## src/rtl/spi_master_seq.sv

```systemverilog
//------------------------------------------------------------------------------
// Module   : spi_master_seq
// Purpose  : Transaction sequencer sitting in front of a single-shot SPI
//            master. Outgoing words are buffered in a TX FIFO, launched one
//            at a time with a single-cycle start pulse, tracked through the
//            master's LOAD strobe, and the received word is captured into an
//            RX FIFO. A watchdog abandons frames that never complete.
// Ports    : clk      - system clock, rising edge
//            clr      - asynchronous active-low reset
//            tx_dat   - word to transmit         tx_we   - write strobe
//            tx_full  - TX FIFO full             tx_cnt  - TX occupancy
//            rx_dat   - RX FIFO head             rx_vld  - RX non-empty
//            rx_rd    - RX pop strobe
//            st       - start pulse to master    MTX_DAT - word to master
//            LOAD     - master idle (1) / busy (0)
//            MRX_DAT  - word received by master
//            busy     - sequencer not idle       err     - watchdog timeout
// Revision : 1.0 - initial release
//------------------------------------------------------------------------------
`timescale 1ns/1ps
`default_nettype none

module spi_master_seq #(
   parameter int m     = 16,
   parameter int DEPTH = 4,
   parameter int GAP   = 2,
   parameter int TMO   = 255
) (
   input  logic                     clk,
   input  logic                     clr,
   input  logic [m-1:0]             tx_dat,
   input  logic                     tx_we,
   output logic                     tx_full,
   output logic [$clog2(DEPTH):0]   tx_cnt,
   output logic [m-1:0]             rx_dat,
   output logic                     rx_vld,
   input  logic                     rx_rd,
   output logic                     st,
   output logic [m-1:0]             MTX_DAT,
   input  logic                     LOAD,
   input  logic [m-1:0]             MRX_DAT,
   output logic                     busy,
   output logic                     err
);

   localparam int AW  = $clog2(DEPTH);
   localparam int CW  = AW + 1;
   localparam int WDW = (TMO < 2) ? 1 : $clog2(TMO + 1);
   localparam int GW  = (GAP < 2) ? 1 : $clog2(GAP + 1);

   localparam logic [CW-1:0]  C_DEPTH    = CW'(DEPTH);
   localparam logic [WDW-1:0] C_TMO      = WDW'(TMO);
   localparam logic [WDW-1:0] C_WD_MAX   = {WDW{1'b1}};
   localparam logic [GW-1:0]  C_GAP_LAST = GW'((GAP > 0) ? (GAP - 1) : 0);

   typedef enum logic [2:0] {
      S_IDLE    = 3'd0,
      S_START   = 3'd1,
      S_WAIT_LO = 3'd2,
      S_WAIT_HI = 3'd3,
      S_CAPTURE = 3'd4,
      S_GAP     = 3'd5
   } state_t;

   // ---------------------------------------------------------------- storage
   logic [m-1:0]  tx_mem_q [DEPTH];
   logic [m-1:0]  rx_mem_q [DEPTH];

   logic [AW-1:0] tx_wp_q, tx_wp_d, tx_rp_q, tx_rp_d;
   logic [CW-1:0] tx_cnt_q, tx_cnt_d;
   logic [AW-1:0] rx_wp_q, rx_wp_d, rx_rp_q, rx_rp_d;
   logic [CW-1:0] rx_cnt_q, rx_cnt_d;

   state_t         state_q, state_d;
   logic [m-1:0]   mtx_q, mtx_d;
   logic           st_q, st_d;
   logic           err_q, err_d;
   logic           busy_q, busy_d;
   logic [WDW-1:0] wdog_q, wdog_d;
   logic [GW-1:0]  gap_q, gap_d;

   logic           tx_push, tx_pop, rx_push, rx_pop;
   logic [WDW-1:0] wdog_inc;
   logic           wdog_hit;

   assign tx_push = tx_we && !tx_full;
   assign rx_pop  = rx_rd && rx_vld;

   // Saturating increment; the timeout fires in the cycle the counter
   // would reach TMO, so err appears TMO+1 cycles after START.
   assign wdog_inc = (wdog_q == C_WD_MAX) ? wdog_q : (wdog_q + 1'b1);
   assign wdog_hit = (wdog_inc >= C_TMO);

   // ------------------------------------------------------------ next state
   always_comb begin
      state_d = state_q;
      mtx_d   = mtx_q;
      st_d    = 1'b0;
      err_d   = 1'b0;
      wdog_d  = wdog_q;
      gap_d   = gap_q;
      tx_pop  = 1'b0;
      rx_push = 1'b0;

      case (state_q)
         S_IDLE: begin
            // Only launch when the result is guaranteed a slot in RX.
            if ((tx_cnt_q != '0) && (rx_cnt_q < C_DEPTH)) begin
               state_d = S_START;
               tx_pop  = 1'b1;
               mtx_d   = tx_mem_q[tx_rp_q];
               st_d    = 1'b1;
            end
         end
         S_START: begin
            state_d = S_WAIT_LO;
            wdog_d  = '0;
         end
         S_WAIT_LO: begin
            if (!LOAD) begin
               state_d = S_WAIT_HI;
               wdog_d  = '0;
            end else if (wdog_hit) begin
               err_d   = 1'b1;
               gap_d   = '0;
               state_d = (GAP == 0) ? S_IDLE : S_GAP;
            end else begin
               wdog_d  = wdog_inc;
            end
         end
         S_WAIT_HI: begin
            if (LOAD) begin
               state_d = S_CAPTURE;
            end else if (wdog_hit) begin
               err_d   = 1'b1;
               gap_d   = '0;
               state_d = (GAP == 0) ? S_IDLE : S_GAP;
            end else begin
               wdog_d  = wdog_inc;
            end
         end
         S_CAPTURE: begin
            rx_push = 1'b1;
            gap_d   = '0;
            state_d = (GAP == 0) ? S_IDLE : S_GAP;
         end
         S_GAP: begin
            if (gap_q == C_GAP_LAST) begin
               state_d = S_IDLE;
            end else begin
               gap_d = gap_q + 1'b1;
            end
         end
         default: begin
            state_d = S_IDLE;
         end
      endcase

      // busy is registered from the next state so it tracks state_q exactly.
      busy_d = (state_d != S_IDLE);
   end

   // --------------------------------------------------------- FIFO pointers
   always_comb begin
      tx_wp_d  = tx_push ? (tx_wp_q + 1'b1) : tx_wp_q;
      tx_rp_d  = tx_pop  ? (tx_rp_q + 1'b1) : tx_rp_q;
      tx_cnt_d = tx_cnt_q;
      case ({tx_push, tx_pop})
         2'b10:   tx_cnt_d = tx_cnt_q + 1'b1;
         2'b01:   tx_cnt_d = tx_cnt_q - 1'b1;
         default: tx_cnt_d = tx_cnt_q;
      endcase

      rx_wp_d  = rx_push ? (rx_wp_q + 1'b1) : rx_wp_q;
      rx_rp_d  = rx_pop  ? (rx_rp_q + 1'b1) : rx_rp_q;
      rx_cnt_d = rx_cnt_q;
      case ({rx_push, rx_pop})
         2'b10:   rx_cnt_d = rx_cnt_q + 1'b1;
         2'b01:   rx_cnt_d = rx_cnt_q - 1'b1;
         default: rx_cnt_d = rx_cnt_q;
      endcase
   end

   // ------------------------------------------------------------- registers
   always_ff @(posedge clk or negedge clr) begin
      if (!clr) begin
         state_q  <= S_IDLE;
         mtx_q    <= '0;
         st_q     <= 1'b0;
         err_q    <= 1'b0;
         busy_q   <= 1'b0;
         wdog_q   <= '0;
         gap_q    <= '0;
         tx_wp_q  <= '0;
         tx_rp_q  <= '0;
         tx_cnt_q <= '0;
         rx_wp_q  <= '0;
         rx_rp_q  <= '0;
         rx_cnt_q <= '0;
      end else begin
         state_q  <= state_d;
         mtx_q    <= mtx_d;
         st_q     <= st_d;
         err_q    <= err_d;
         busy_q   <= busy_d;
         wdog_q   <= wdog_d;
         gap_q    <= gap_d;
         tx_wp_q  <= tx_wp_d;
         tx_rp_q  <= tx_rp_d;
         tx_cnt_q <= tx_cnt_d;
         rx_wp_q  <= rx_wp_d;
         rx_rp_q  <= rx_rp_d;
         rx_cnt_q <= rx_cnt_d;
      end
   end

   // FIFO data arrays need no reset: occupancy counters gate every read.
   always_ff @(posedge clk) begin
      if (tx_push) begin
         tx_mem_q[tx_wp_q] <= tx_dat;
      end
      if (rx_push) begin
         rx_mem_q[rx_wp_q] <= MRX_DAT;
      end
   end

   // --------------------------------------------------------------- outputs
   assign tx_full = (tx_cnt_q == C_DEPTH);
   assign tx_cnt  = tx_cnt_q;
   assign rx_vld  = (rx_cnt_q != '0);
   // Masked so the head reads zero while empty (storage is not reset).
   assign rx_dat  = rx_vld ? rx_mem_q[rx_rp_q] : '0;
   assign st      = st_q;
   assign MTX_DAT = mtx_q;
   assign busy    = busy_q;
   assign err     = err_q;

endmodule

`default_nettype wire
```

## config.mk

```make
export PLATFORM = asap7
export DESIGN_NAME = spi_master_seq
export DESIGN_NICKNAME = d
export VERILOG_FILES = /design/src/rtl/spi_master_seq.sv
export SDC_FILE = /design/constraint.sdc
export NUM_CORES = 1
export LEC_CHECK = 0
export ABC_AREA = 0
export BUFFER_PORTS_ARGS = -buffer_cell BUFx2_ASAP7_75t_R
export CAP_MARGIN = 20
export CORE_AREA = 2 2 19.9 20.1
export CORNER = BC
export CTS_CLUSTER_SIZE = 14
export DETAILED_ROUTE_END_ITERATION = 8
export DIE_AREA = 0 0 21.9 22.1
export SLEW_MARGIN = 25
export SYNTH_ARGS = -nofsm -noshare
export SYNTH_HDL_FRONTEND = slang
export SYNTH_SLANG_ARGS = --single-unit
```

## constraint.sdc

```tcl
# times in ps, capacitances in fF
create_clock -name clk -period 310 [get_ports clk]
set_input_delay 31 -clock clk [delete_from_list [all_inputs] [get_ports clk]]
set_output_delay 31 -clock clk [all_outputs]
set_load 3 [all_outputs]
```

Yosys cells after proc, flatten, opt, wreduce, memory -nomap -nowiden
Memory sizes are Yosys's and may differ from the RTL's. A register that Yosys moved wholly into a read port is not among the register bits.
Index checks and enable logic that the tools add are counted.
Widths: inputs -> output; s select.
{ "word_totals": {"ff_bits": 30, "mem_bits_rw": 128, "inputBits": 37, "output_inout_bits": 40, "mem_count": 2} }
{ "classes": {"n_addsub": 10, "magnitude_cmp": 2, "n_eq_ne": 15, "muxes": 30, "n_reduce_logical": 16} }
{ "memory_table": {"columns": ["name", "words", "width", "read_ports", "rd_clocked_by_memory_dff", "write_ports", "line", "rtl"], "rows": [
  ["rx_mem_q", 4, 16, 1, 0, 1, "67", "logic [m-1:0] rx_mem_q [DEPTH];"],
  ["tx_mem_q", 4, 16, 1, 1, 1, "66", "logic [m-1:0] tx_mem_q [DEPTH];"]
]} }
{ "op_table": {"columns": ["op", "n"], "rows": [
  ["$mux 8", 4],
  ["$pmux 8 s3", 1],
  ["$pmux 3 s6", 1],
  ["$mux 16", 1],
  ["$mux 3", 5],
  ["$pmux 3 s2", 2],
  ["$reduce_bool 3->1", 4],
  ["$add 2x1->2 const B", 5],
  ["$mux 1", 10],
  ["$eq 3x3->1 const B", 3],
  ["$add 8x1->8 const B", 1],
  ["$eq 8x8->1 const B", 1],
  ["$ge 8x8->1 const B", 1],
  ["$mux 2", 4],
  ["$pmux 2 s4", 1],
  ["$add 3x1->3 const B", 2],
  ["$eq 2x1->1 const B", 3],
  ["$eq 3x2->1 const B", 2],
  ["$ne 2x2->1 const B", 3],
  ["$sub 3x1->3 const B", 2],
  ["$eq 2x2->1 const B", 2],
  ["$reduce_and 2->1", 2],
  ["$reduce_and 4->1", 1],
  ["$reduce_bool 2->1", 2],
  ["other kinds (7)", 10]
]} }

Logic depth before layout (Yosys ltp)
Gate-level depths: netlist (run 1).
{ "depth": {"word_depth": 7, "depth_mapped": 8} }

Least setup slack after synthesis (run 1)
No wires, ideal clock.
{ "synth_timing": {"path_type": "reg2reg", "start": "register state_q[0]", "end": "register tx_cnt_q[0] (netlist: tx_cnt[0])", "arrival_time_ps": 187.3, "required_ps": 294.5, "slack_ps": 107.2, "path_stages_with_launch": 9, "period_less_slack_ps": 202.8, "cell_sequence": "DFFASRHQNx1 -> BUFx6f -> AND4x2 -> OAI21x1 -> INVx3 -> BUFx6f -> BUFx12f -> XNOR2x1 -> XNOR2x1"} }
{ "synth_via": {"elab_chain_len": 4, "elab_cells_between_ends": 6} }
{ "synth_lines": {"columns": ["item", "line", "rtl"], "rows": [
  ["from (decl)", "74", "state_t state_q, state_d;"],
  ["from (signal assigned)", "201", "state_q <= state_d;"],
  ["$logic_not 3->1 *", null, null],
  ["$mux 1 *", null, null],
  ["via st_d", "76", "logic st_q, st_d;"],
  ["$eq 2x1->1 / $eq 2x2->1 (equally long branches)", "168", "case ({tx_push, tx_pop})"],
  ["$pmux 3 s2 / $reduce_bool 2->1 (equally long branches)", null, null],
  ["to (signal assigned)", "210", "tx_cnt_q <= tx_cnt_d;"],
  ["to (decl)", "70", "logic [CW-1:0] tx_cnt_q, tx_cnt_d;"]
]} }
Mark *: on every way through the listed nets, which the timed path passes. The rest lies on a longest branch.
A chain may end at the register's enable or synchronous reset.

Worst setup path after layout (run 1)
{ "layout_timing": {"start": "register rx_rp_q[1]", "end": "output rx_dat[8]"} }
{ "layout_via": {"elab_chain_len": 2} }
{ "layout_lines": {"columns": ["item", "line", "rtl"], "rows": [
  ["from (decl)", "71", "logic [AW-1:0] rx_wp_q, rx_wp_d, rx_rp_q, rx_rp_d;"],
  ["from (signal assigned)", "212", "rx_rp_q <= rx_rp_d;"],
  ["$mem_v2 4x16", null, null],
  ["$mux 16", "232", "assign rx_dat = rx_vld ? rx_mem_q[rx_rp_q] : '0;"],
  ["to (decl)", "35", "output logic [m-1:0] rx_dat,"]
]} }
Every way passes these cells.

==> metrics.cfg, run 1 <==
[outcome]
status = finished, final reports clean

[cts]
cts_tree = done
clock_path_buffers = 2
clock_sinks = 174
root_buffer = BUFx4
ctsHoldBuffers = 67
cts_resized = 0
cts_buffers = 17
post-cts-setup-buffers = 0
clk_latency_ps = 64
clkTransAtPathRegs_ps = 13
h-tree-depth = 4

[synthesis]
ys_seq_area_share_pct = 47.1
synth.distinct_cells = 34
ys_warn_count = 1
synth_top_cell_by_area = DFFHQNx1
yosysTopAreaCellShare_pct = 32.1
synth_top_flop_cell = DFFHQNx1
ys_async_sr_fraction_pct = 26.4
synth.cell_area_um2 = 116
syn_inst = 874
ys_ff_latch = 174
synth_common_cells = DFFHQNx1, AO21x1, NAND2x1
synth.most_common_cell = DFFHQNx1
synth_area_leaders = DFFHQNx1, DFFASRHQNx1, AO21x1, NAND2x1, OA21x2
avgSynthCellArea_um2 = 0.133

[critical_path]
worstSetupPathType = flip-flop to output pin
critPathArrivalTime_ps = 231
start_kind = flip-flop
crit_fanout = 17
end_kind = output pin
worst-endpoint-required_ps = 279

[die]
die_x_um = 21.9
die-area_um2 = 484
start_util_pct = 36.6
coreArea_um2 = 318
io_pins = 77
num_rows = 66
dieHeight_um = 22.1

[layout]
seq_area_um2 = 54.8
n_antenna_cell = 0
syn2layout_area_growth_pct = 16.1
utilization_pct = 42.5
drive_above_1_share_pct = 34.8
num-fill-cells = 1617
multi_input_area_um2 = 52.9
final_nets = 1080

[global_routing]
grt-ovfl-total = 0
grt_busiest_layer = M2
grt_pass1_wl_um = 3470
grt_pass1_vias = 6836
grt_use_m2_pct = 12.9
grt_max_degree = 47
grtUsagem4_pct = 1.72
grtUsageTotal_pct = 5.55
grt_use_m3_pct = 10.9

[placed_design]
numPortBuffers = 76
gp_congestion = 0.522
hpwl_um = 1440

[timing]
max_freq_mhz = 3820
tightest_slew_ps = 158
post-route-period-util_pct = 84.5
hold_viol = 0
setup_tns_ps = 0
drv_slew = 0
rsz0062_at_grt = no
worst_clock_skew_ps = 4.04
setup-violations-final = 0
fin_crit_ps = 262
max_slew_margin_pct = 50.5

[drt]
first_iter_violations = 197
drt-total-wl_um = 2200
dr_wl_m3_um = 1030
vias_per_cell = 6.51
m2_length_um = 985
drc = 0
dr.pass1.iters = 3
detail-route-antenna-nets = 0
vias = 7728
m4_length_um = 122
wl_per_cell_um = 1.85

[power]
leakagePower_nw = 76.5
power.ir.vdd_worst_mv = 7.65
power_mw = 4.80
p_per_area_mw_per_mm2 = 35600

[job]
maxCapViolations = 0

[worst_hold_path]
hp-class = input port to async pin

[worst paths after layout]
path                                  from           to  slack, ps  cells after the start
max in group asynchronous              clr   rx_rp_q[0]        267                      2
worst min register to register    gap_q[1]     gap_q[1]         39                      1
worst max-delay path            rx_rp_q[1]    rx_dat[8]         48                      4
min in group clk                      LOAD   state_q[1]          6                      4
worst min-delay path                   clr  MTX_DAT[12]          5                      2
worst max register to register  state_q[0]   tx_rp_q[1]         73                      5
[layout by cell type (no fill, tap or decap), drive strengths merged]
master	instances
AO32	1
AO22	1
AO221	10
TIEHI	46
XNOR2	15
NOR2	85
OAI21	5
INV	108
NAND2	102
BUF	180
OAI22	1
DFFASRHQN	46
AOI21	4
OR4	6
NAND3	1
CKINVDC	1
NOR3	1
XOR2	1
AO21	112
AND4	3
OA211	49
OR3	22
AND3	18
OA21	79
DFFHQN	128
OR2	4
AND2	27
[metrics by stage]
| stage | area (um^2) | setup slack (ps) | hold slack [ps] | instances |
|---|---|---|---|---|
| finish | 135 | 48.0 | 4.89 | 1188 |
| detailed placement | 125 | 79.9 | 37.7 | 1089 |
| global route | 135 | 34.0 | 3.82 | 1188 |
| CTS | 135 | 45.8 | 1.85 | 1188 |
| floorplan | 118 | 107 | 14.1 | 919 |
| global placement | 125 | 82.3 | 37.6 | 1089 |
[area by class of cell]
class	count	share of cell area, %
Sequential cell	174	40.5
Multi-Input combinational cell	547	39.2
Timing Repair Buffer	158	8.73
Inverter	99	3.24
Clock buffer	22	3.15
Tap cell	132	2.85
Tie cell	46	1.49
Clock inverter	10	0.831
[per-layer routing]
layer,vias up,share of wire (%)
M7,-,0
M6,0,0
M5,0,2.7
M4,54,5.5
M3,274,47
M2,4237,45
M1,3163,-
[kinds of logic (layout without fill, tap and decap cells)]
| group | after synthesis | after routing | share of synthesized area, % |
|---|---|---|---|
| AO/OA/AOI/OAI | 262 | 262 | 22.8 |
| XOR/XNOR | 16 | 16 | 2.23 |
| buffers and inverters | 152 | 289 | 7.40 |
| flip-flops | 174 | 174 | 47.1 |
| other | 1 | 46 | 0.0376 |
| AND/OR/NAND/NOR | 269 | 269 | 20.5 |
[report_power, final]
group          total, mW  internal, mW  switching [mW]
clock network      0.746         0.402           0.345
registers           1.86          1.55           0.312
logic               2.20          1.19            1.00
[worst max-delay path: stages (launching register included)]
cell and delay [ps]:
DFFASRHQNx1 43, INVx1 38, OA211x2 49, OA21x2 17, BUFx2 16
[flip-flops by register name (all words and copies together) (netlist names), 3 cells and up]
| name | cells |
|---|---|
| tx_cnt | 3 |
| state_q | 3 |
| tx_mem_q | 64 |
| wdog_q | 8 |
| rx_cnt_q | 3 |
| MTX_DAT | 16 |
| rx_mem_q | 64 |
Power figures use the tool's default switching activity.
==> run 2: changes to the inputs <==
==> constraint.sdc (replaced) <==
# times in ps, capacitances in fF
create_clock -name clk -period 270 [get_ports clk]
set_input_delay 27 -clock clk [delete_from_list [all_inputs] [get_ports clk]]
set_output_delay 27 -clock clk [all_outputs]
set_load 3 [all_outputs]
==> metrics.cfg, run 2 (same netlist as run 1, synthesis figures left out) <==
[placed_design]
preCtsSetupSlack_ps = 56.5
numPortBuffers = 76
hpwl_um = 1460
gp_congestion = 0.529

[drt]
dr.pass1.iters = 4
drc = 0
dr_wl_m3_um = 1050
vias_per_cell = 6.45
detail-route-antenna-nets = 0
highest_layer = M5
drt-total-wl_um = 2200
first_iter_violations = 192
wl_per_cell_um = 1.79
vias = 7906
m4_length_um = 130
m2_length_um = 964

[cts]
cts_tree = done
clock_sinks = 174
clk_latency_ps = 67
root_buffer = BUFx4
clock_path_buffers = 2
clkTransAtPathRegs_ps = 17
cts_buffers = 17
h-tree-depth = 4

[die]
die_x_um = 21.9
coreArea_um2 = 318
die-area_um2 = 484
io_pins = 77
num_rows = 66
start_util_pct = 36.6
dieHeight_um = 22.1

[timing]
drv_slew = 0
rsz0062_at_grt = no
max_freq_mhz = 3900
fin_crit_ps = 256
hold_viol = 0
worst_clock_skew_ps = 6.66
finalWorstSetupSlack_ps = 13.7
setup-violations-final = 0
setup_tns_ps = 0
max_slew_margin_pct = 46.0
post-route-period-util_pct = 94.9
tightest_slew_ps = 173

[power]
p_per_area_mw_per_mm2 = 39800
leakagePower_nw = 78.6
power.ir.vdd_worst_mv = 8.36
power_mw = 5.55

[layout]
final_common_cell = BUFx2
mostFrequentLayoutCells = BUFx2, DFFHQNx1, AO21x1
n_antenna_cell = 0
drive_above_1_share_pct = 37.0
syn2layout_area_growth_pct = 19.9
final_nets = 1118

[global_routing]
grt_pass1_vias = 7024
grt_pass1_wl_um = 3520
grt_max_degree = 47
grtUsageTotal_pct = 5.58
grt-ovfl-total = 0

[critical_path]
crit_fanout = 40
start_kind = flip-flop
end_kind = output pin
worstSetupPathType = flip-flop to output pin
critPathArrivalTime_ps = 229
worst-endpoint-required_ps = 243

[job]
maxCapViolations = 0

[outcome]
status = finished, final reports clean

[worst_hold_path]
hp-class = input port to flip-flop

run 2: cell count changes in the layout (fill, tap and decap cells not counted), sizes merged:
cell / previous run / this run
BUF: 180 / 213
CKINVDC: 1 / 8
INV: 108 / 106
run 2: area by class of cell:
class | count | area, um^2
Clock buffer | 17 | 3.37
Clock inverter | 15 | 3.38
Fill cell | 1599 | 178
Inverter | 99 | 4.37
Multi-Input combinational cell | 547 | 52.9
Sequential cell | 174 | 54.8
Tap cell | 132 | 3.85
Tie cell | 46 | 2.01
Timing Repair Buffer | 196 | 14.8
run 2: through the flow:
stage | hold WS, ps | util [%] | cells | cell area, um^2
floorplan | 10.1 | - | 919 | 118
global placement | 37.1 | 39.4 | 1092 | 125
detailed placement | 37.8 | 39.4 | 1092 | 125
CTS | 0.0677 | 43.4 | 1204 | 138
global route | 0.607 | 43.9 | 1226 | 139
finish | 2.85 | 43.9 | 1226 | 139
run 2: power breakdown:
part / internal (mW) / switching [mW]
Combinational: 1.40 / 1.15
Clock: 0.403 / 0.451
Sequential: 1.78 / 0.367
run 2: path summary, 6_finish.rpt:
| check | from | to | slack (ps) | cells after the start |
|---|---|---|---|---|
| max | rx_rp_q[0] | rx_dat[7] | 14 | 5 |
| min | MRX_DAT[8] | rx_mem_q[2][8] | 3 | 4 |
| max reg2reg | tx_cnt[1] | tx_mem_q[1][5] | 47 | 6 |
| min reg2reg | gap_q[1] | gap_q[1] | 37 | 1 |
| max in group asynchronous | clr | rx_wp_q[1] | 214 | 3 |
| min in group asynchronous | clr | MTX_DAT[12] | 7 | 3 |
run 2: per-layer routing:
| metal | global-route usage (%) | vias up |
|---|---|---|
| M7 | 0 | - |
| M6 | 0 | 0 |
| M5 | 1.47 | 0 |
| M4 | 1.79 | 56 |
| M3 | 11.0 | 259 |
| M2 | 12.9 | 4351 |
| M1 | - | 3240 |
run 2: critical path: stages, from the launching register on:
cell,delay [ps]
DFFASRHQNx1,45
BUFx4f,34
NAND2x1,9
OA211x2,27
OA21x2,17
BUFx2,17
run 2: repair_timing:
item                                    in CTS  in global routing
gates resized for setup                      0                  2
setup buffers                                0                  0
hold buffers                                80                 22
endpoints found under the hold margin      162                 53
endpoints found under the setup margin       0                  5
==> run 3: changes to the inputs <==
--- a/config.mk
+++ b/config.mk
@@ -7,12 +7,15 @@
 export LEC_CHECK = 0
 export ABC_AREA = 0
 export BUFFER_PORTS_ARGS = -buffer_cell BUFx2_ASAP7_75t_R
-export CAP_MARGIN = 20
+export CAP_MARGIN = 40
+export CELL_PAD_IN_SITES_DETAIL_PLACEMENT = 1
+export CELL_PAD_IN_SITES_GLOBAL_PLACEMENT = 1
 export CORE_AREA = 2 2 19.9 20.1
 export CORNER = BC
-export CTS_CLUSTER_SIZE = 14
+export CTS_CLUSTER_SIZE = 28
 export DETAILED_ROUTE_END_ITERATION = 8
 export DIE_AREA = 0 0 21.9 22.1
+export PLACE_DENSITY_LB_ADDON = 0.1
 export SLEW_MARGIN = 25
 export SYNTH_ARGS = -nofsm -noshare
 export SYNTH_HDL_FRONTEND = slang
==> metrics.cfg, run 3 (same netlist as run 1, synthesis figures left out) <==
[outcome]
status = finished, final reports clean

[placed_design]
preCtsSetupSlack_ps = 46.2
numPortBuffers = 76
placed_area_um2 = 126
hpwl_um = 1590
dp_cells = 1094
gp_congestion = 0.529

[layout]
syn2layout_area_growth_pct = 17.6
final_nets = 1093
drive_above_1_share_pct = 35.6
utilization_pct = 43.1
final_cells = 1201
final_common_cell = BUFx2
num-fill-cells = 2034
final_area_um2 = 137
mostFrequentLayoutCells = BUFx2, DFFHQNx1, AO21x1
n_antenna_cell = 0

[global_routing]
grt-ovfl-total = 0
grt_pass1_vias = 7277
grt_max_degree = 49
grtUsageTotal_pct = 6.09
grt_pass1_wl_um = 3780

[power]
power_mw = 5.59
leakagePower_nw = 78.4
power.ir.vdd_worst_mv = 7.81
p_per_area_mw_per_mm2 = 40900

[cts]
cts_buffers = 17
post-cts-setup-buffers = 0
clkTransAtPathRegs_ps = 16
clock_sinks = 174
cts_tree = done
root_buffer = BUFx4
h-tree-depth = 4
clk_latency_ps = 65
clock_path_buffers = 2

[timing]
setup-violations-final = 0
drv_slew = 0
finalHoldWorstSlack_ps = 1.43
hold_viol = 0
tightest_slew_ps = 169
finalWorstSetupSlack_ps = 10.8
post-route-period-util_pct = 96.0
setup_tns_ps = 0
worst_clock_skew_ps = 4.61
max_slew_margin_pct = 47.1
fin_crit_ps = 259
rsz0062_at_grt = no
max_freq_mhz = 3860

[drt]
first_iter_violations = 162
detail-route-antenna-nets = 0
dr.pass1.iters = 3
drt-total-wl_um = 2410
wl_per_cell_um = 2.00
vias_per_cell = 6.41
vias = 7693
drc = 0

[critical_path]
worst-r2r-cell-count = 7
reg2reg_to = tx_mem_q[0][13]
crit_fanout = 48
start_kind = flip-flop
critPathArrivalTime_ps = 232
worstSetupPathType = flip-flop to output pin
r2r_slack_ps = 46
r2r_start = tx_cnt[1]
worst-endpoint-required_ps = 243
end_kind = output pin

[worst_hold_path]
hp-class = input port to async pin

[die]
dieHeight_um = 22.1
start_util_pct = 36.6
io_pins = 77
coreArea_um2 = 318
die_x_um = 21.9
num_rows = 66
die-area_um2 = 484

[job]
maxCapViolations = 0

==> run 3: cell types whose count changed in the layout (fill, tap and decap cells not counted), moves of 2 or more <==
cell and change:
BUFx2 -26, BUFx6f +3, CKINVDCx6p67 -3, BUFx12 +2
CKINVDCx5p33 -2, INVx5 -2, INVx6 +2
==> run 3: where the power goes <==
part	switching [mW]	total (mW)	internal, mW	leakage (nW)
logic	1.17	2.55	1.39	47.8
registers	0.357	2.14	1.78	25.5
clock network	0.395	0.896	0.501	5.06
total	1.92	5.59	3.67	78.4
==> run 3: layout make-up <==
| type | instances | area (um^2) | area share [%] |
|---|---|---|---|
| clock buffer | 23 | 4.64 | 3.39 |
| clock inverter | 9 | 1.06 | 0.778 |
| multi-input combinational | 547 | 52.9 | 38.7 |
| tap | 132 | 3.85 | 2.81 |
| inverter | 99 | 4.39 | 3.21 |
| tie | 46 | 2.01 | 1.47 |
| sequential | 174 | 54.8 | 40.0 |
| timing repair buffer | 171 | 13.1 | 9.61 |
==> run 3: worst max-delay path: stages, from the launching register on <==
cell         delay, ps
DFFASRHQNx1         44
BUFx5               38
NAND2x1             10
OA211x2             28
OA21x2              17
BUFx2               17
==> run 3: per-layer routing <==
layer	track usage (%)	wire length, um	up-vias
M7	0	0	-
M6	0	0	0
M5	1.72	69	0
M4	1.71	103	60
M3	12.6	1190	191
M2	13.5	1040	4251
M1	-	-	3191
==> run 3: how the worst max path moves through the flow <==
stage,from,to,slack (ps),cells after the start
3_3_place_gp,state_q[0],tx_cnt[0],49,5
5_1_grt,rx_rp_q[0],rx_dat[8],3,5
6_report,rx_rp_q[0],rx_dat[8],11,5
3_5_place_dp,state_q[0],tx_cnt[0],46,5
2_1_floorplan,state_q[0],tx_cnt[0],67,8
4_1_cts,rx_rp_q[0],rx_dat[8],4,5
==> run 3: what timing repair did <==
action | CTS | global route
setup endpoints to repair | 2 | 16
gates resized for setup | 1 | 3
hold buffers | 71 | 4
hold endpoints to repair | 158 | 7
